The PDK used here is ASAP7 with modified .lib files: the timing, capacitance and power values were changed, while the .lef, .gds and wire RC files are unchanged. All results below are for the modified .lib, and differ from what the original PDK gives.

===== config.mk =====
export PLATFORM = asap7
export DESIGN_NAME = fifo_wr_arbiter
export DESIGN_NICKNAME = d
export VERILOG_FILES = /design/src/rtl/fifo_wr_arbiter.sv
export SDC_FILE = /design/constraint.sdc
export NUM_CORES = 1
export LEC_CHECK = 0
export BUFFER_PORTS_ARGS = -buffer_cell BUFx2_ASAP7_75t_R
export CORE_ASPECT_RATIO = 1.5
export CORE_MARGIN = 1
export CORE_UTILIZATION = 40
export CORNER = TC
export CTS_CLUSTER_DIAMETER = 40
export DETAILED_ROUTE_END_ITERATION = 7
export GPL_TIMING_DRIVEN = 0
export PLACE_DENSITY_LB_ADDON = 0.05
export SKIP_LAST_GASP = 1
export SLEW_MARGIN = 20
export SYNTH_ARGS = -nofsm -noshare
export SYNTH_HDL_FRONTEND = slang
export SYNTH_SLANG_ARGS = --single-unit
export TC_NLDM_LIB_FILES = /design/modified/asap7sc7p5t_AO_RVT_TT_nldm_211120.lib /design/modified/asap7sc7p5t_INVBUF_RVT_TT_nldm_220122.lib /design/modified/asap7sc7p5t_OA_RVT_TT_nldm_211120.lib /design/modified/asap7sc7p5t_SIMPLE_RVT_TT_nldm_211120.lib /design/modified/asap7sc7p5t_SEQ_RVT_TT_nldm_220123.lib

===== constraint.sdc =====
# times in ps, capacitances in fF
create_clock -name clk -period 200 [get_ports clk]
set_clock_uncertainty 20 [all_clocks]
set_input_delay 30 -clock clk [delete_from_list [all_inputs] [get_ports clk]]
set_output_delay 30 -clock clk [all_outputs]
set_load 2 [all_outputs]

===== src/rtl/fifo_wr_arbiter.sv =====
// Round-robin arbiter sharing one FIFO write port among NUM_REQ producers.
// A grant lasts until req_last or MAX_BURST beats; one arbitration cycle separates grants.
module fifo_wr_arbiter #(
   parameter int unsigned NUM_REQ    = 4,
   parameter int unsigned DATA_WIDTH = 8,
   parameter int unsigned MAX_BURST  = 8,
   parameter int unsigned ID_WIDTH   = $clog2(NUM_REQ)
) (
   input  logic                          clk,
   input  logic                          rst,
   input  logic [NUM_REQ-1:0]            req_valid,
   input  logic [NUM_REQ*DATA_WIDTH-1:0] req_data,
   input  logic [NUM_REQ-1:0]            req_last,
   output logic [NUM_REQ-1:0]            req_ready,
   output logic                          fifo_wen,
   output logic [DATA_WIDTH-1:0]         fifo_wdata,
   input  logic                          fifo_full,
   output logic [ID_WIDTH-1:0]           grant_id,
   output logic                          busy
);

   localparam int unsigned CntWidth = $clog2(MAX_BURST + 1);

   typedef enum logic [0:0] {StIdle, StLock} state_t;

   state_t              state_q;
   logic [ID_WIDTH-1:0] rr_ptr_q;
   logic [ID_WIDTH-1:0] grant_id_q;
   logic [CntWidth-1:0] beat_cnt_q;

   logic [ID_WIDTH-1:0]   winner;
   logic [ID_WIDTH-1:0]   cand;
   logic                  win_found;
   int unsigned           scan_idx;
   logic                  g_valid;
   logic                  g_last;
   logic [DATA_WIDTH-1:0] g_data;
   logic                  release_grant;

   // Scan from rr_ptr+1 upward with an explicit wrap so non-power-of-two NUM_REQ works.
   always_comb begin
      winner    = '0;
      cand      = '0;
      win_found = 1'b0;
      scan_idx  = 0;
      for (int unsigned k = 1; k <= NUM_REQ; k++) begin
         scan_idx = 32'(rr_ptr_q) + k;
         if (scan_idx >= NUM_REQ) begin
            scan_idx = scan_idx - NUM_REQ;
         end
         cand = ID_WIDTH'(scan_idx);
         if (!win_found && req_valid[cand]) begin
            win_found = 1'b1;
            winner    = cand;
         end
      end
   end

   assign g_valid = req_valid[grant_id_q];
   assign g_last  = req_last[grant_id_q];
   assign g_data  = req_data[32'(grant_id_q) * DATA_WIDTH +: DATA_WIDTH];

   always_comb begin
      req_ready  = '0;
      fifo_wen   = 1'b0;
      fifo_wdata = '0;
      if (state_q == StLock) begin
         req_ready[grant_id_q] = !fifo_full;
         fifo_wen              = g_valid && !fifo_full;
         if (fifo_wen) begin
            fifo_wdata = g_data;
         end
      end
   end

   assign release_grant = g_last || (beat_cnt_q == CntWidth'(MAX_BURST - 1));

   always_ff @(posedge clk) begin
      if (rst) begin
         state_q    <= StIdle;
         rr_ptr_q   <= ID_WIDTH'(NUM_REQ - 1);
         grant_id_q <= '0;
         beat_cnt_q <= '0;
      end else begin
         case (state_q)
            StIdle: begin
               if (win_found) begin
                  state_q    <= StLock;
                  grant_id_q <= winner;
                  rr_ptr_q   <= winner;
                  beat_cnt_q <= '0;
               end
            end
            StLock: begin
               // fifo_wen is exactly the grantee's valid && ready handshake.
               if (fifo_wen) begin
                  beat_cnt_q <= beat_cnt_q + 1'b1;
                  if (release_grant) begin
                     state_q <= StIdle;
                  end
               end
            end
            default: state_q <= StIdle;
         endcase
      end
   end

   assign grant_id = grant_id_q;
   assign busy     = (state_q == StLock);

endmodule


===== asap7_excerpts/config.mk =====
# From asap7/config.mk (excerpt)
# The design's config.mk overrides what is set with ?=.
export DONT_USE_CELLS          = *x1p*_ASAP7* *xp*_ASAP7*
export DONT_USE_CELLS          += SDF* ICG*
export MIN_ROUTING_LAYER       ?= M2
export MIN_CLK_ROUTING_LAYER   ?= M4
export MAX_ROUTING_LAYER       ?= M7

===== asap7_excerpts/tech.lef =====
# From asap7/lef/asap7_tech_1x_201209.lef (excerpt)
LAYER M2
  TYPE ROUTING ;
  DIRECTION HORIZONTAL ;
  WIDTH 0.018 ;
  PITCH 0.045 0.036 ;
END M2
LAYER M3
  TYPE ROUTING ;
  DIRECTION VERTICAL ;
  PITCH 0.036 ;
  WIDTH 0.018 ;
END M3
LAYER M4
  TYPE ROUTING ;
  DIRECTION HORIZONTAL ;
  PITCH 0.048 ;
  WIDTH 0.024 ;
END M4
LAYER M5
  TYPE ROUTING ;
  DIRECTION VERTICAL ;
  PITCH 0.048 ;
  WIDTH 0.024 ;
END M5
LAYER M6
  TYPE ROUTING ;
  DIRECTION HORIZONTAL ;
  PITCH 0.064 ;
  WIDTH 0.032 ;
END M6
LAYER M7
  TYPE ROUTING ;
  DIRECTION VERTICAL ;
  PITCH 0.064 ;
  WIDTH 0.032 ;
  TYPE ROUTING ;
  DIRECTION VERTICAL ;
END M7
# From asap7/lef/asap7sc7p5t_28_R_1x_220121a.lef (excerpt)
SITE asap7sc7p5t
  CLASS CORE ;
  SIZE 0.054 BY 0.270 ;
END asap7sc7p5t

===== asap7_excerpts/setRC.tcl =====
# From asap7/setRC.tcl (excerpt)
# Resistance in kohm and capacitance in fF, per um of wire. Final timing uses extracted values instead.
set_layer_rc -layer M2 -resistance 4.62311E-02 -capacitance 1.84542E-01
set_layer_rc -layer M3 -resistance 3.63251E-02 -capacitance 1.53955E-01
set_layer_rc -layer M4 -resistance 2.03083E-02 -capacitance 1.89434E-01
set_layer_rc -layer M5 -resistance 1.93005E-02 -capacitance 1.71593E-01
set_layer_rc -layer M6 -resistance 1.18619E-02 -capacitance 1.76146E-01
set_layer_rc -layer M7 -resistance 1.25311E-02 -capacitance 1.47030E-01
set_wire_rc -signal -resistance 3.23151E-02 -capacitance 1.73323E-01
set_wire_rc -clock -resistance 5.13971E-02 -capacitance 1.44549E-01

===== asap7_excerpts/modified/cells.lib =====
/* modified .lib (not the original values) */
/* Excerpt of the modified library that the flow read. Cells: for some kinds of gate, the type with
   the most total area after synthesis of run 1. It also covers part of the worst setup path after
   synthesis of run 1. Delay tables are given for some arcs of that path, cut to the rows and
   columns near its slews and loads. Where several tables fit an arc's edges, the slowest sets its
   delay; tables that set no delay on this path are left out. Further tables are examples, with
   their first few index points only. All files have the units and conditions of the first. Other
   cells, attributes and tables are omitted. */
/* /design/modified/asap7sc7p5t_AO_RVT_TT_nldm_211120.lib (modified) */
library (asap7sc7p5t_AO_RVT_TT_nldm_211120) {
  delay_model : table_lookup;
  capacitive_load_unit (1,ff);
  leakage_power_unit : "1pW";
  time_unit : "1ps";
  voltage_unit : "1V";
  input_threshold_pct_fall : 50;
  input_threshold_pct_rise : 50;
  nom_voltage : 0.7;
  output_threshold_pct_fall : 50;
  output_threshold_pct_rise : 50;
  slew_lower_threshold_pct_fall : 10;
  slew_lower_threshold_pct_rise : 10;
  slew_upper_threshold_pct_fall : 90;
  slew_upper_threshold_pct_rise : 90;
  lu_table_template (delay_template_7x7_x1) {
    variable_1 : input_net_transition;
    variable_2 : total_output_net_capacitance;
  }
  power_lut_template (power_template_7x7_x1) {
    variable_1 : input_transition_time;
    variable_2 : total_output_net_capacitance;
  }
  cell (AO21x1_ASAP7_75t_R) {
    area : 0.08748;
    leakage_power () {
      value : 246.306;
    }
    pin (Y) {
      direction : output;
      function : "(A1 * A2) + (B)";
      timing () {
        related_pin : "A1";
        timing_sense : positive_unate;
        timing_type : combinational;
        cell_rise (delay_template_7x7_x1) {
          index_1 ("5, 10");
          index_2 ("0.72, 1.44, 2.88");
          values ( \
            "17.8382, 21.3394, 27.7014", \
            "19.0235, 22.523, 28.8792" \
          );
        }
      }
      internal_power () {
        related_pin : "B";
        when : "(!A1 * !A2)";
        rise_power (power_template_7x7_x1) {
          index_1 ("5, 10, 20");
          index_2 ("0.72, 1.44, 2.88");
          values ( \
            "0.144533, 0.15033, 0.155076", \
            "0.138584, 0.144054, 0.148975", \
            "0.132755, 0.137365, 0.143575" \
          );
        }
      }
    }
    pin (A1) {
      direction : input;
      capacitance : 0.505983;
    }
    pin (A2) {
      direction : input;
      capacitance : 0.518718;
    }
    pin (B) {
      direction : input;
      capacitance : 0.519371;
    }
  }
}
/* /design/modified/asap7sc7p5t_INVBUF_RVT_TT_nldm_220122.lib (modified) */
library (asap7sc7p5t_INVBUF_RVT_TT_nldm_211120) {
  lu_table_template (delay_template_7x7_x1) {
    variable_1 : input_net_transition;
    variable_2 : total_output_net_capacitance;
  }
  cell (BUFx2_ASAP7_75t_R) {
    area : 0.0729;
    leakage_power () {
      value : 182.811;
    }
    pin (Y) {
      direction : output;
      function : "A";
    }
    pin (A) {
      direction : input;
      capacitance : 0.603735;
    }
  }
  cell (BUFx6f_ASAP7_75t_R) {
    area : 0.1458;
    pin (Y) {
      direction : output;
      function : "A";
      timing () {
        related_pin : "A";
        timing_sense : positive_unate;
        timing_type : combinational;
        cell_fall (delay_template_7x7_x1) {
          index_1 ("10, 20, 40");
          index_2 ("2.88, 5.76, 11.52");
          values ( \
            "15.2098, 17.1451, 20.3851", \
            "18.2839, 20.1919, 23.4322", \
            "23.4554, 25.458, 28.8109" \
          );
        }
      }
    }
    pin (A) {
      direction : input;
      capacitance : 1.35924;
    }
  }
  cell (INVx1_ASAP7_75t_R) {
    area : 0.04374;
    leakage_power () {
      value : 56.2747;
    }
    pin (Y) {
      direction : output;
      function : "!A";
      timing () {
        related_pin : "A";
        timing_sense : negative_unate;
        timing_type : combinational;
        cell_rise (delay_template_7x7_x1) {
          index_1 ("5, 10, 20");
          index_2 ("0.72, 1.44");
          values ( \
            "6.42365, 9.15236", \
            "8.0904, 10.8028", \
            "10.7817, 14.1998" \
          );
        }
      }
    }
    pin (A) {
      direction : input;
      capacitance : 0.613729;
    }
  }
}
/* /design/modified/asap7sc7p5t_OA_RVT_TT_nldm_211120.lib (modified) */
library (asap7sc7p5t_OA_RVT_TT_nldm_211120) {
  lu_table_template (delay_template_7x7_x1) {
    variable_1 : input_net_transition;
    variable_2 : total_output_net_capacitance;
  }
  cell (OA211x2_ASAP7_75t_R) {
    area : 0.11664;
    leakage_power () {
      value : 205.98;
    }
    pin (Y) {
      direction : output;
      function : "(A1 * B * C) + (A2 * B * C)";
    }
    pin (A1) {
      direction : input;
      capacitance : 0.502735;
    }
    pin (A2) {
      direction : input;
      capacitance : 0.532415;
    }
    pin (B) {
      direction : input;
      capacitance : 0.405626;
    }
    pin (C) {
      direction : input;
      capacitance : 0.416588;
    }
  }
  cell (OAI22x1_ASAP7_75t_R) {
    area : 0.1458;
    pin (Y) {
      direction : output;
      function : "(!A1 * !A2) + (!B1 * !B2)";
      timing () {
        related_pin : "A1";
        timing_sense : negative_unate;
        timing_type : combinational;
        when : "(!A2 * B1 * !B2)";
        cell_fall (delay_template_7x7_x1) {
          index_1 ("20, 40");
          index_2 ("2.88, 5.76, 11.52, 23.04");
          values ( \
            "14.6953, 20.6096, 32.3628, 55.823", \
            "19.0871, 25.4981, 37.2443, 60.5653" \
          );
        }
      }
    }
    pin (A1) {
      direction : input;
      capacitance : 1.10238;
    }
    pin (A2) {
      direction : input;
      capacitance : 1.24445;
    }
    pin (B1) {
      direction : input;
      capacitance : 1.00811;
    }
    pin (B2) {
      direction : input;
      capacitance : 1.15544;
    }
  }
}
/* /design/modified/asap7sc7p5t_SIMPLE_RVT_TT_nldm_211120.lib (modified) */
library (asap7sc7p5t_SIMPLE_RVT_TT_nldm_211120) {
  lu_table_template (delay_template_7x7_x1) {
    variable_1 : input_net_transition;
    variable_2 : total_output_net_capacitance;
  }
  power_lut_template (power_template_7x7_x1) {
    variable_1 : input_transition_time;
    variable_2 : total_output_net_capacitance;
  }
  cell (AND2x2_ASAP7_75t_R) {
    area : 0.08748;
    leakage_power () {
      value : 208.203;
    }
    pin (Y) {
      direction : output;
      function : "(A * B)";
      timing () {
        related_pin : "A";
        timing_sense : positive_unate;
        timing_type : combinational;
        cell_rise (delay_template_7x7_x1) {
          index_1 ("5, 10");
          index_2 ("1.44, 2.88");
          values ( \
            "13.1465, 15.5707", \
            "13.9659, 16.3828" \
          );
        }
      }
      internal_power () {
        related_pin : "B";
        rise_power (power_template_7x7_x1) {
          index_1 ("5, 10, 20");
          index_2 ("1.44, 2.88, 5.76");
          values ( \
            "0.269649, 0.281857, 0.294357", \
            "0.264441, 0.276515, 0.289301", \
            "0.255059, 0.262066, 0.273218" \
          );
        }
      }
    }
    pin (A) {
      direction : input;
      capacitance : 0.546158;
    }
    pin (B) {
      direction : input;
      capacitance : 0.594744;
    }
  }
  cell (NAND2x1_ASAP7_75t_R) {
    area : 0.08748;
    leakage_power () {
      value : 203.455;
    }
    pin (Y) {
      direction : output;
      function : "(!A) + (!B)";
      timing () {
        related_pin : "B";
        timing_sense : negative_unate;
        timing_type : combinational;
        cell_rise (delay_template_7x7_x1) {
          index_1 ("20, 40, 80");
          index_2 ("0.72, 1.44, 2.88");
          values ( \
            "15.7039, 19.8003, 26.7288", \
            "20.9756, 26.5645, 35.2657", \
            "28.5002, 36.2219, 48.0095" \
          );
        }
      }
    }
    pin (A) {
      direction : input;
      capacitance : 0.772343;
    }
    pin (B) {
      direction : input;
      capacitance : 0.772458;
    }
  }
  cell (NOR2x1_ASAP7_75t_R) {
    area : 0.08748;
    leakage_power () {
      value : 154.278;
    }
    pin (Y) {
      direction : output;
      function : "(!A * !B)";
      timing () {
        related_pin : "A";
        timing_sense : negative_unate;
        timing_type : combinational;
        cell_fall (delay_template_7x7_x1) {
          index_1 ("40, 80, 160");
          index_2 ("1.44, 2.88, 5.76");
          values ( \
            "27.7073, 35.3619, 47.6086", \
            "37.0547, 47.626, 64.0496", \
            "50.2091, 64.5931, 87.0739" \
          );
        }
      }
    }
    pin (A) {
      direction : input;
      capacitance : 1.17159;
    }
    pin (B) {
      direction : input;
      capacitance : 1.1901;
    }
  }
  cell (OR2x2_ASAP7_75t_R) {
    area : 0.08748;
    leakage_power () {
      value : 198.246;
    }
    pin (Y) {
      direction : output;
      function : "(A) + (B)";
      timing () {
        related_pin : "A";
        timing_sense : positive_unate;
        timing_type : combinational;
        cell_rise (delay_template_7x7_x1) {
          index_1 ("5, 10, 20");
          index_2 ("1.44, 2.88");
          values ( \
            "16.0735, 19.0044", \
            "17.6061, 20.5508", \
            "20.5315, 23.4382" \
          );
        }
      }
    }
    pin (A) {
      direction : input;
      capacitance : 0.440844;
    }
    pin (B) {
      direction : input;
      capacitance : 0.453065;
    }
  }
}
/* /design/modified/asap7sc7p5t_SEQ_RVT_TT_nldm_220123.lib (modified) */
library (asap7sc7p5t_SEQ_RVT_TT_nldm_220123) {
  lu_table_template (delay_template_7x7) {
    variable_1 : input_net_transition;
    variable_2 : total_output_net_capacitance;
  }
  power_lut_template (passive_power_template_7x1) {
    variable_1 : input_transition_time;
  }
  cell (DFFHQNx1_ASAP7_75t_R) {
    area : 0.2916;
    leakage_power () {
      value : 457.177;
    }
    pin (QN) {
      direction : output;
      function : "IQN";
      timing () {
        related_pin : "CLK";
        timing_sense : non_unate;
        timing_type : rising_edge;
        cell_rise (delay_template_7x7) {
          index_1 ("5, 10");
          index_2 ("1.44, 2.88, 5.76, 11.52");
          values ( \
            "38.8189, 44.7712, 54.7519, 72.4779", \
            "40.1173, 46.0709, 56.0502, 73.7763" \
          );
        }
      }
    }
    pin (CLK) {
      direction : input;
      capacitance : 0.417768;
      internal_power () {
        when : "(!D * !QN)";
        fall_power (passive_power_template_7x1) {
          index_1 ("5, 10, 20");
          values ( \
            "0.585314, 0.581813, 0.575796" \
          );
        }
      }
    }
    pin (D) {
      direction : input;
      capacitance : 0.491763;
    }
    ff (IQN,IQNN) {
      clocked_on : "CLK";
      next_state : "!D";
    }
  }
}

(results with the modified .lib)
# Yosys cells after proc, flatten, opt, wreduce, memory -nomap -nowiden
# Cells that the tools add are included.
[totals]
ff_bits = 9
inputBits = 43
out_inout_bits = 16
[classes]
add_sub_neg = 9
magnitude_cmp = 10
eq_ne = 3
n_shift = 1
n_mux = 37
bitwise_logic = 2
n_reduce_logical = 12
[op_table]
columns = ["operator", "count"]
rows = [
  ["32-bit by 6-bit indexed part select with 8-bit output", 1],
  ["2-bit two-way mux", 8],
  ["8-bit two-way mux", 2],
  ["2-bit by 3-bit < comparator with 1-bit output, second input constant", 5],
  ["1-bit two-way mux", 15],
  ["1-bit binary-select mux with 2-bit select", 6],
  ["4-bit two-way mux", 3],
  ["3-bit greater-or-equal comparator, second input constant", 3],
  ["4-bit one-hot mux with 2 select lines", 1],
  ["2-bit by 1-bit subtractor with 2-bit output, second input constant", 4],
  ["2-bit by 2-bit adder with 3-bit output, second input constant", 2],
  ["1-bit logical AND", 5],
  ["2-bit by 3-bit adder with 4-bit output, second input constant", 1],
  ["4-bit by 1-bit adder with 4-bit output, second input constant", 1],
  ["4-bit bitwise AND", 1],
  ["4-bit by 3-bit equality test with 1-bit output, second input constant", 1],
  ["4-bit by 3-bit greater-or-equal comparator with 1-bit output, second input constant", 1],
  ["1-bit logical NOT", 4],
  ["2-bit inequality test, second input constant", 2],
  ["2-bit AND reduction", 2],
  ["2-bit by 1-bit adder with 3-bit output, second input constant", 1],
  ["1-bit demux with 2-bit select", 1],
  ["2-bit by 1-bit greater-or-equal comparator with 1-bit output, second input constant", 1],
  ["1-bit one-hot mux with 2 select lines", 1],
  ["other kinds (2)", 2],
]

# Longest topological paths before layout
# Gate-level depths: netlist of run 1.
[logic_depth]
word_depth = 17
depth_mapped = 7

# Worst setup path after synthesis of run 1
# OpenSTA, ideal clock, no wires.
[synth_path]
kind = "flip-flop to output port"
from = "register state_q, in the netlist busy"
to = "output fifo_wdata[0]"
t_arrival_ps = 179.6
required_time_ps = 150.0
slack_ps = -29.6
stages_incl_launch_ff = 6
n_path_buf = 1
cell_sequence = "DFFHQNx1 -> NOR2x1 -> NAND2x1 -> OAI22x1 -> BUFx6f -> OA211x2"
[synth_via]
elab_chain_len = 1
[synth_lines]
columns = ["item", "line_no", "text"]
rows = [
  ["from (decl)", "26", "state_t state_q;"],
  ["from (signal assigned)", "80", "state_q <= StIdle;"],
  ["from (signal assigned)", "88", "state_q <= StLock;"],
  ["from (signal assigned)", "99", "state_q <= StIdle;"],
  ["8-bit two-way mux", "67", "if (state_q == StLock) begin"],
  ["to (decl)", "16", "output logic [DATA_WIDTH-1:0] fifo_wdata,"],
]
# Every way passes these cells.

# Final worst setup path of run 1
[layout_path]
from = "register grant_id_q[0], in the netlist grant_id[0]"
to = "output fifo_wdata[1]"
[layout_via]
elab_chain_len = 5
word_cells_on_any_way = 6
cone_classes = "shift (1); mux (4); reduce/logical (1)"
[layout_lines]
columns = ["item", "line_no", "text"]
rows = [
  ["from (decl)", "28", "logic [ID_WIDTH-1:0] grant_id_q;"],
  ["from (signal assigned)", "89", "grant_id_q <= winner;"],
  ["parallel branches: the longest is 3 deep, another holds 32-bit by 6-bit indexed part select with 8-bit output", "-", ""],
  ["8-bit two-way mux (*)", "70", "if (fifo_wen) begin"],
  ["8-bit two-way mux (*)", "67", ""],
]
# Every way passes the cells marked *. The select of a mux whose other input is x is not followed.

# Cells and area after synthesis of run 1, for the excerpt's cell types
[synth_cells_by_type]
columns = ["cell", "count", "total_area_um2"]
rows = [
  ["DFFHQNx1", 9, 2.624],
  ["AO21x1", 19, 1.662],
  ["AND2x2", 17, 1.487],
  ["OA211x2", 12, 1.400],
  ["NAND2x1", 9, 0.787],
  ["OR2x2", 9, 0.787],
  ["INVx1", 14, 0.612],
  ["NOR2x1", 6, 0.525],
  ["BUFx2", 3, 0.219],
  ["BUFx6f", 1, 0.146],
  ["OAI22x1", 1, 0.146],
  ["types not in the excerpt (13)", 33, 3.630],
  ["all cells", 133, 14.026],
]

# Cell delays on the worst setup path before layout of run 1
# OpenSTA, ideal clock, no wires.
[synth_path_start]
kind = "flip-flop to output port"
launch_clk_at_ps = 0.0
[synth_arcs]
columns = ["cell", "pins", "edge_in_out", "input_slew_ps", "load_fF", "cell_delay_ps"]
rows = [
  ["DFFHQNx1", "CLK to QN", "rise to rise", 0.0, 4.97, 50.7],
  ["NOR2x1", "A to Y", "rise to fall", 40.7, 1.99, 30.8],
  ["NAND2x1", "B to Y", "fall to rise", 32.3, 1.09, 21.5],
  ["OAI22x1", "A1 to Y", "rise to fall", 25.3, 6.24, 22.9],
  ["BUFx6f", "A to Y", "fall to fall", 33.8, 6.70, 24.4],
  ["OA211x2", "C to Y", "fall to fall", 11.2, 2.00, 29.3],
]
[synth_capture]
t_arrival_ps = 179.6
required_time_ps = 150.0
slack_ps = -29.6

(results with the modified .lib)
==> key figures, run 1 <==
Pwr
  • Logic pwr share: 56.4%
  • Pwr Total: 0.253 mW
  • Switching Share: 27.7%
  • VDD IR max: 4.89 mV
  • LEAKAGE: 32.5 nW
  • Clock power frac: 18.6%
  • P_int: 0.183 mW
  • Pwr dens: 11400 mW/mm^2
  • Sw Pwr: 0.0700 mW
  • Sequential share of power: 25.1%

Yosys
  • Syn Inst Count: 133
  • #FFs+latches synth: 9
  • Area leader, netlist: DFFHQNx1
  • Post-synthesis simple-gate area fraction: 33.0%
  • Post-synth top area share: 18.7%
  • Netlist cell types: 24
  • Async S/R FF share, synth: 0%
  • Cell Area, Synth: 14.0 um^2
  • Mean Syn Cell Area: 0.105 um^2
  • Main area contributors after synthesis: DFFHQNx1 (19%), AO21x1 (12%), AND2x2 (11%)
  • Post-synthesis compound-gate area fraction: 38.0%
  • Post-synthesis xor/xnor area fraction: 0%
  • Adder-cell share of the synthesized area: 0%
  • Combinational family with the most area after synthesis: compound AO/OA/AOI/OAI gates
  • Synthesized Nets: 176
  • Yosys warning total: 1
  • Sequential cell area fraction in the yosys report: 18.7%
  • Post-synth top flop: DFFHQNx1

Timing
  • Setup violations, final: 16
  • Min Tclk post-route: 262 ps
  • Achievable Freq: 3810 MHz
  • Period utilization: 131%
  • Final Hold Violating Endpoints: 0
  • Final Slew Violations: 0
  • Final Worst Setup Slack: -62.4 ps
  • Hold slack: 14.0 ps
  • RSZ-0062 raised after global routing: true
  • Slew headroom: 87.0%
  • Worst-Margin Slew: 41.6 ps

Status
  • Status: finished with violations
  • Failing checks: negative setup slack

Critical path
  • CP arrival: 212 ps
  • CP top delay family: buffers and inverters
  • Critical Path Most Common Cell: BUFx6f
  • Cell Chain, Critical Path: BUFx6f, BUFx12f, AND2x4, AO21x1, OR2x2, OA211x2, BUFx6f
  • CP peak stage delay: 43 ps
  • CP Capture Type: output port
  • Critical Path Slowest Stage Cell: DFFHQNx1
  • Number of buffers and inverters on the critical path: 3
  • Worst Setup Start Kind: flop
  • WS Path Type: reg -> out
  • CP max FO: 6
  • Worst path required time: 150 ps

Finish
  • NumNets Final: 250
  • ANT cells: 0
  • Final instance area: 22.1 um^2
  • Layout cell share with drive strength beyond 1: 62.1%
  • Most frequent cells in the layout: BUFx2 (56), AO21x1 (19), AND2x2 (15), INVx1 (14), BUFx3 (13)
  • Fin util: 65.6%
  • Most common cell after layout, fill and taps aside: BUFx2
  • Synth-to-layout area growth: 57.8%

Die
  • Vert. Die Dim: 9.25 um
  • Die ar.: 63.2 um^2
  • I/O Pins: 59
  • Core ar.: 33.7 um^2
  • Die width: 6.83 um
  • Initial Util: 41.6%
  • Num rows: 26

Route
  • ANT nets after route: 0
  • Routed wire per std cell: 1.51 um
  • Drt via density: 5.62
  • DRC: 0
  • Drt first-iter violations: 43
  • Final wirelength: 390 um
  • Pre-antenna DRT Iters: 3
  • Vias after detailed routing: 1449

GRT
  • Grt ovf: 0
  • Number of global-route vias before repair: 1452
  • Total track usage: 7.33%
  • Largest net degree at the start of global routing: 11
  • First-pass GRT wire length: 597 um

Clock tree
  • CTS buffer count: 3
  • Clock Latency Late Sink: 33 ps
  • CTS tree: built
  • Bufs on Longest Clock Path: 2
  • Worst-path clk slew: 15 ps
  • H-tree depth: 1
  • Root Buffer: BUFx2
  • Clock sink count: 9

Placed design
  • Post-DP HPWL: 309 um
  • Routability congestion estimate from global placement: 0.506
  • Port Buffers: 57
  • Placed Area: 19.7 um^2

Run
  • Maxcap violations: 0

Min path
  • Min-Delay Path Class: in -> reg
==> power groups by stage <==
stage	clock, mW	combinational (mW)	sequential [mW]
2_1_floorplan	0	0.0813	0.0645
3_3_place_gp	0	0.114	0.0652
3_5_place_dp	0	0.115	0.0653
4_1_cts	0.0465	0.137	0.0639
5_1_grt	0.0485	0.147	0.0637
6_report	0.0469	0.142	0.0634
==> Yosys cell counts (3+ instances only) <==
library cell,count
AO21x1,19
OR2x2,9
OA21x2,4
NOR2x1,6
AO221x1,3
OR3x1,5
NAND2x1,9
OA211x2,12
BUFx2,3
DFFHQNx1,9
INVx2,3
OAI21x1,4
AND3x1,4
AND2x2,17
INVx1,14
==> worst register-to-register path, delay by kind of cell, from the launching register on <==
family                 cells  stage delay, ps
AO/OA/AOI/OAI              3              63
buffers and inverters      3              53
AND/OR/NAND/NOR            1              16
flip-flops                 1              43
==> per-stage QoR <==
step                      std cells  TNS (ps)  setup WS (ps)
after detailed placement        242      -568          -58.6
after CTS                       254      -637          -62.2
after global routing            258      -735          -67.4
after global placement          242      -529          -55.9
after floorplan                 133      -211          -26.3
final                           258      -657          -62.4
==> what timing repair did <==
action | CTS | global route
pin swaps | 5 | 4
hold endpoints to repair | 0 | 1
setup buffers | 6 | 3
setup endpoints to repair | 19 | 17
resized for setup | 26 | 3
hold buffers | 0 | 1
cloned | 2 | 0
==> final timing paths <==
check | from | endpoint | slack [ps] | depth (start not counted)
max reg2reg | grant_id[0]$_SDFFE_PP0P_ | busy$_SDFF_PP0_ | -3 | 7
min reg2reg | beat_cnt_q[3]$_SDFFE_PP0P_ | beat_cnt_q[3]$_SDFFE_PP0P_ | 18 | 1
min | rst | beat_cnt_q[0]$_SDFFE_PP0P_ | 14 | 3
max | grant_id[0]$_SDFFE_PP0P_ | fifo_wdata[1] | -62 | 7
==> area by class of cell <==
cell class,instances,area (um^2)
Fill cell,215,11.6
Multi-Input combinational cell,100,10.1
Timing Repair Buffer,69,5.72
Sequential cell,9,2.64
Tap cell,52,1.52
Buffer,7,1.05
Inverter,17,0.787
Clock buffer,4,0.292
==> metal layers <==
metal	up-vias	wire, um	part of all wire [%]	GRT usage (%)
M6	0	0	0	0
M7	-	0	0	0
M5	0	32	8.2	3.78
M1	603	-	-	-
M3	83	196	50	15.8
M4	32	48	12	2.88
M2	731	113	29	12.8
==> sequential cells by signal, indices dropped and copies added, names as in the netlist <==
signal,cells
grant_id,2
beat_cnt_q,4
rr_ptr_q,2
busy,1
==> logic make-up after synthesis <==
| group | Yosys count |
|---|---|
| buf+inv | 24 |
| compound gates | 48 |
| flops | 9 |
| simple gates | 52 |
(Power assumes the default switching activity.)
==> run 2, diff against run 1 <==
--- a/config.mk
+++ b/config.mk
@@ -6,9 +6,11 @@
 export NUM_CORES = 1
 export LEC_CHECK = 0
 export BUFFER_PORTS_ARGS = -buffer_cell BUFx2_ASAP7_75t_R
+export CELL_PAD_IN_SITES_DETAIL_PLACEMENT = 0
+export CELL_PAD_IN_SITES_GLOBAL_PLACEMENT = 2
 export CORE_ASPECT_RATIO = 1.5
 export CORE_MARGIN = 1
-export CORE_UTILIZATION = 40
+export CORE_UTILIZATION = 23
 export CORNER = TC
 export CTS_CLUSTER_DIAMETER = 40
 export DETAILED_ROUTE_END_ITERATION = 7
(results with the modified .lib)
==> run 2 against run 1 <==
  * The run still ends with negative setup slack unresolved
  * Count of clock-buffer cells in the layout stayed put
  * Sequential power about the same
  * Register-to-register slack improved by 4 ps
  * Wire length is 12% higher
  * Global-route usage is 1.8 points lower
  * Worst setup slack better by 3.5 ps
  * Cell area is 2.6% higher
  * First-iteration DRC count fell by 72%
  * Sequential share of layout area fell by 0.30 points
  * Critical path depth unchanged
  * Worst hold slack worse by 13 ps
  * Largest cell class unchanged
  * Largest power group unchanged
==> key figures, run 2 (same netlist as run 1, synthesis figures left out) <==
Status
  • Status: finished with violations
  • Failing checks: negative setup slack

Min path
  • Min-Delay Path Class: in -> reg
  • Hold Crit Depth: 2

Route
  • Pre-antenna DRT Iters: 4
  • Vias after detailed routing: 1429
  • Final wirelength: 435 um
  • Drt via density: 5.14
  • Drt first-iter violations: 12
  • ANT nets after route: 0
  • DRC: 0
  • Routed wire per std cell: 1.56 um

Critical path
  • Cell Chain, Critical Path: BUFx6f, BUFx4f, AND2x2, AO21x1, OR2x2, OA211x2, BUFx2
  • Number of buffers and inverters on the critical path: 3
  • WS Path Type: reg -> out
  • Worst Setup Start Kind: flop
  • Critical Path Slowest Stage Cell: DFFHQNx1
  • Worst path required time: 150 ps
  • CP peak stage delay: 40 ps
  • Register-to-Register Path Depth: 7
  • CP Capture Type: output port
  • CP arrival: 209 ps
  • CP max FO: 7
  • CP Depth: 7
  • CP top delay family: buffers and inverters

Pwr
  • Pwr Total: 0.255 mW
  • VDD IR max: 2.12 mV
  • Pwr dens: 11300 mW/mm^2
  • LEAKAGE: 32.0 nW

Finish
  • Final instance area: 22.7 um^2
  • Synth-to-layout area growth: 61.9%
  • Layout cell share with drive strength beyond 1: 62.5%
  • ANT cells: 0
  • Fin util: 38.0%
  • Most common cell after layout, fill and taps aside: BUFx2
  • Max FFs per register: 4
  • Reg with most FFs: beat_cnt_q
  • Filler Cell Count: 349
  • Area taken by multi-input logic gates: 10.0 um^2
  • Most frequent cells in the layout: BUFx2 (56), AO21x1 (19), AND2x2 (17), INVx1 (14), BUFx3 (14)
  • NumNets Final: 252
  • Sequential Area: 2.64 um^2

Placed design
  • Routability congestion estimate from global placement: 0.558
  • Post-DP HPWL: 353 um
  • Port Buffers: 57
  • Placed Area: 20.2 um^2
  • Dpl ws: -62.6 ps

GRT
  • Total track usage: 5.49%
  • Number of global-route vias before repair: 1500
  • Grt ovf: 0
  • Largest net degree at the start of global routing: 11
  • First-pass GRT wire length: 676 um

Die
  • Num rows: 35
  • Core ar.: 59.7 um^2
  • Die width: 8.38 um
  • Die ar.: 96.9 um^2
  • I/O Pins: 59
  • Vert. Die Dim: 11.6 um
  • Initial Util: 23.5%

Clock tree
  • Bufs on Longest Clock Path: 2
  • Worst-path clk slew: 14 ps
  • Clock sink count: 9
  • H-tree depth: 1
  • Hold Buf Count CTS: 0
  • CTS tree: built
  • CTS buffer count: 3
  • Clock Latency Late Sink: 33 ps
  • Root Buffer: BUFx2

Timing
  • Final Hold Violating Endpoints: 0
  • Min Tclk post-route: 259 ps
  • RSZ-0062 raised after global routing: true
  • Final Slew Violations: 0
  • Setup violations, final: 14
  • Period utilization: 129%
  • Final Worst Setup Slack: -58.8 ps
  • Worst-Margin Slew: 43.5 ps
  • Hold slack: 1.12 ps
  • Slew headroom: 86.4%
  • Achievable Freq: 3860 MHz

Run
  • Maxcap violations: 0
[run 2: cell types whose count changed in the layout (fill, tap and decap cells not counted), sizes merged]
cell	before	now
BUF	80	81
INV	17	18
[run 2: repair_timing]
item                                   in CTS  in global routing
setup endpoints to repair                  19                 17
pin swaps                                   2                  1
gates resized for setup                    24                  6
setup buffers                              10                  1
cloned                                      2                  1
endpoints found under the hold margin       0                  0
[run 2: final timing paths]
check	to	slack (ps)	from
max	fifo_wdata[0]	-59	grant_id[0]$_SDFFE_PP0P_
min	beat_cnt_q[0]$_SDFFE_PP0P_	1	rst
max reg2reg	busy$_SDFF_PP0_	0.8	grant_id[0]$_SDFFE_PP0P_
min reg2reg	beat_cnt_q[3]$_SDFFE_PP0P_	17	beat_cnt_q[3]$_SDFFE_PP0P_
[run 2: per-stage QoR]
stage                     TNS, ps  instances
after global placement       -580        260
after global routing         -699        278
after detailed placement     -627        260
final                        -602        278
after floorplan              -211        133
after CTS                    -606        276
[run 2: worst register-to-register path, stage by stage, from the launching register on]
cell and delay, ps:
DFFHQNx1 40, BUFx6f 21, NAND2x1 17, OA21x2 17, OAI22x1 11, BUFx3 23
AO221x1 34, INVx2 8
[run 2: layout make-up]
| class | count | area share (%) |
|---|---|---|
| Clock buffer | 4 | 1.28 |
| Tap cell | 70 | 8.99 |
| Sequential cell | 9 | 11.6 |
| Multi-Input combinational cell | 100 | 44.1 |
| Inverter | 17 | 3.73 |
| Timing Repair Buffer | 70 | 24.9 |
| Buffer | 7 | 4.88 |
| Timing Repair inverter | 1 | 0.450 |
[run 2: where the power goes]
| part | switching [mW] | internal, mW | leakage [nW] |
|---|---|---|---|
| clock | 0.0174 | 0.0289 | 0.366 |
| sequential | 0.00450 | 0.0592 | 4.09 |
| combinational | 0.0492 | 0.0961 | 27.6 |
| total | 0.0711 | 0.184 | 32.0 |
[run 2: routing by layer]
metal,part of all wire [%],wire length [um],up-vias,track usage (%)
M1,-,-,607,-
M2,33,145,704,9.71
M3,50,217,82,12.5
M4,8.7,38,36,1.88
M5,7.6,33,0,2.42
M6,0,0,0,0
M7,0,0,-,0
==> run 3, diff against run 2 <==
--- a/config.mk
+++ b/config.mk
@@ -15,6 +15,7 @@
 export CTS_CLUSTER_DIAMETER = 40
 export DETAILED_ROUTE_END_ITERATION = 7
 export GPL_TIMING_DRIVEN = 0
+export HOLD_SLACK_MARGIN = 5.0
 export PLACE_DENSITY_LB_ADDON = 0.05
 export SKIP_LAST_GASP = 1
 export SLEW_MARGIN = 20
(results with the modified .lib)
==> run 3 against run 2 <==
  * The run still ends with negative setup slack unresolved
  * Sequential power about the same
  * Cell area increased by 0.32%
  * Non-clock buffer count increased by 1
  * Power increased by 0.18%
  * Sequential cell count unchanged
  * Global-route usage about the same
  * Die area unchanged
  * Clock power about the same
  * Count of clock-buffer cells in the layout unchanged
  * Critical path depth unchanged
  * Largest cell class unchanged
==> key figures, run 3 (same netlist as run 1, synthesis figures left out) <==
Critical path
  • WS Path Type: reg -> out
  • Critical Path Slowest Stage Cell: DFFHQNx1
  • CP top delay family: buffers and inverters
  • RR Endpoint: busy$_SDFF_PP0_
  • FF-to-FF setup slack: 0.8 ps
  • CP peak stage delay: 40 ps
  • CP Capture Type: output port
  • CP arrival: 209 ps
  • Worst path required time: 150 ps
  • Cell Chain, Critical Path: BUFx6f, BUFx4f, AND2x2, AO21x1, OR2x2, OA211x2, BUFx2
  • Number of buffers and inverters on the critical path: 3
  • Critical R2R Launch: grant_id[0]$_SDFFE_PP0P_
  • CP max FO: 7
  • Worst Setup Start Kind: flop
  • Register-to-Register Path Depth: 7

Placed design
  • Post-DP HPWL: 353 um
  • Post-Place Cells: 260
  • Port Buffers: 57
  • Dpl ws: -62.6 ps
  • Routability congestion estimate from global placement: 0.558

Timing
  • Worst-Margin Slew: 43.5 ps
  • Final Hold Violating Endpoints: 0
  • Min Tclk post-route: 259 ps
  • Final Slew Violations: 0
  • Slew headroom: 86.4%
  • Period utilization: 129%
  • Final Worst Setup Slack: -58.9 ps
  • Hold slack: 14.1 ps
  • Achievable Freq: 3860 MHz
  • RSZ-0062 raised after global routing: true
  • Setup violations, final: 14

Clock tree
  • Clock Latency Late Sink: 33 ps
  • Bufs on Longest Clock Path: 2
  • Worst-path clk slew: 14 ps
  • H-tree depth: 1
  • CTS buffer count: 3
  • CTS tree: built
  • Root Buffer: BUFx2
  • Clock sink count: 9

Die
  • I/O Pins: 59
  • Initial Util: 23.5%
  • Die ar.: 96.9 um^2
  • Core ar.: 59.7 um^2
  • Die width: 8.38 um
  • Vert. Die Dim: 11.6 um
  • Num rows: 35

Route
  • Drt first-iter violations: 10
  • Routed wire per std cell: 1.56 um
  • Drt via density: 5.13
  • Final wirelength: 435 um
  • Vias after detailed routing: 1431
  • DRC: 0
  • ANT nets after route: 0
  • Pre-antenna DRT Iters: 4

Min path
  • Hold worst-path end: beat_cnt_q[0]$_SDFFE_PP0P_
  • Hold Crit Depth: 3
  • Min-Delay Path Class: in -> reg
  • Hold_sp: rst

Pwr
  • Pwr Total: 0.256 mW
  • Pwr dens: 11200 mW/mm^2
  • VDD IR max: 2.12 mV
  • LEAKAGE: 32.1 nW

Status
  • Status: finished with violations
  • Failing checks: negative setup slack

Finish
  • NumNets Final: 253
  • ANT cells: 0
  • Max FFs per register: 4
  • Post-Layout Cell Count: 279
  • Synth-to-layout area growth: 62.4%
  • Fin util: 38.1%
  • Most frequent cells in the layout: BUFx2 (57), AO21x1 (19), AND2x2 (17), INVx1 (14), BUFx3 (14)
  • Reg with most FFs: beat_cnt_q
  • Layout cell share with drive strength beyond 1: 62.7%
  • Most common cell after layout, fill and taps aside: BUFx2

GRT
  • First-pass GRT wire length: 678 um
  • GRT M2 Usage: 9.75%
  • Largest net degree at the start of global routing: 11
  • Global Route M3 Usage: 12.5%
  • Grt ovf: 0
  • Total track usage: 5.51%
  • Number of global-route vias before repair: 1506
  • Gr busiest metal: M3
  • GRT M4 Usage: 1.88%

Run
  • Maxcap violations: 0
==> run 3: cell count changes in the layout (fill, tap and decap cells not counted) <==
cell,previous run,this run
BUFx2,56,57
==> run 3: cell type report <==
class	count	area [um^2]
Tap cell	70	2.04
Clock buffer	4	0.292
Fill cell	349	36.9
Sequential cell	9	2.64
Inverter	17	0.846
Buffer	7	1.11
Timing Repair inverter	1	0.102
Timing Repair Buffer	71	5.73
Multi-Input combinational cell	100	10.0
==> run 3: worst max-delay path by stage <==
stage,from,to,depth (start not counted)
floorplan,busy$_SDFF_PP0_,fifo_wdata[0],5
global placement,busy$_SDFF_PP0_,fifo_wdata[4],6
detailed placement,busy$_SDFF_PP0_,fifo_wdata[4],6
CTS,grant_id[0]$_SDFFE_PP0P_,fifo_wdata[3],7
global route,grant_id[0]$_SDFFE_PP0P_,fifo_wdata[4],7
finish,grant_id[0]$_SDFFE_PP0P_,fifo_wdata[0],7
==> run 3: power breakdown <==
group          switching [mW]  internal (mW)  leakage (nW)  total (mW)
Combinational          0.0493         0.0965          27.7       0.146
Sequential            0.00449         0.0592          4.09      0.0637
Clock                  0.0174         0.0289         0.366      0.0464
Total                  0.0712          0.185          32.1       0.256
==> run 3: per-stage QoR <==
| step | cell area, um^2 | TNS, ps |
|---|---|---|
| after floorplan | 14.0 | -211 |
| after global placement | 20.2 | -580 |
| after detailed placement | 20.2 | -627 |
| after CTS | 22.3 | -606 |
| after global routing | 22.8 | -699 |
| final | 22.8 | -603 |
==> run 3: repair_timing <==
action | 4_1_cts | 5_1_grt
gates resized for setup | 24 | 6
gates cloned | 2 | 1
pin swaps | 2 | 1
endpoints found under the setup margin | 19 | 17
hold endpoints to repair | 2 | 0
setup buffers | 10 | 1
hold buffers | 1 | 0
==> run 3: per-layer routing <==
layer / up-vias / wire, um
M7: - / 0
M6: 0 / 0
M5: 0 / 33
M4: 36 / 38
M3: 82 / 216
M2: 704 / 146
M1: 609 / -
==> run 3: worst min-delay path, delay by kind of cell <==
family / cells / cell delay [ps]
AO/OA/AOI/OAI: 1 / 11
buffers and inverters: 2 / 33
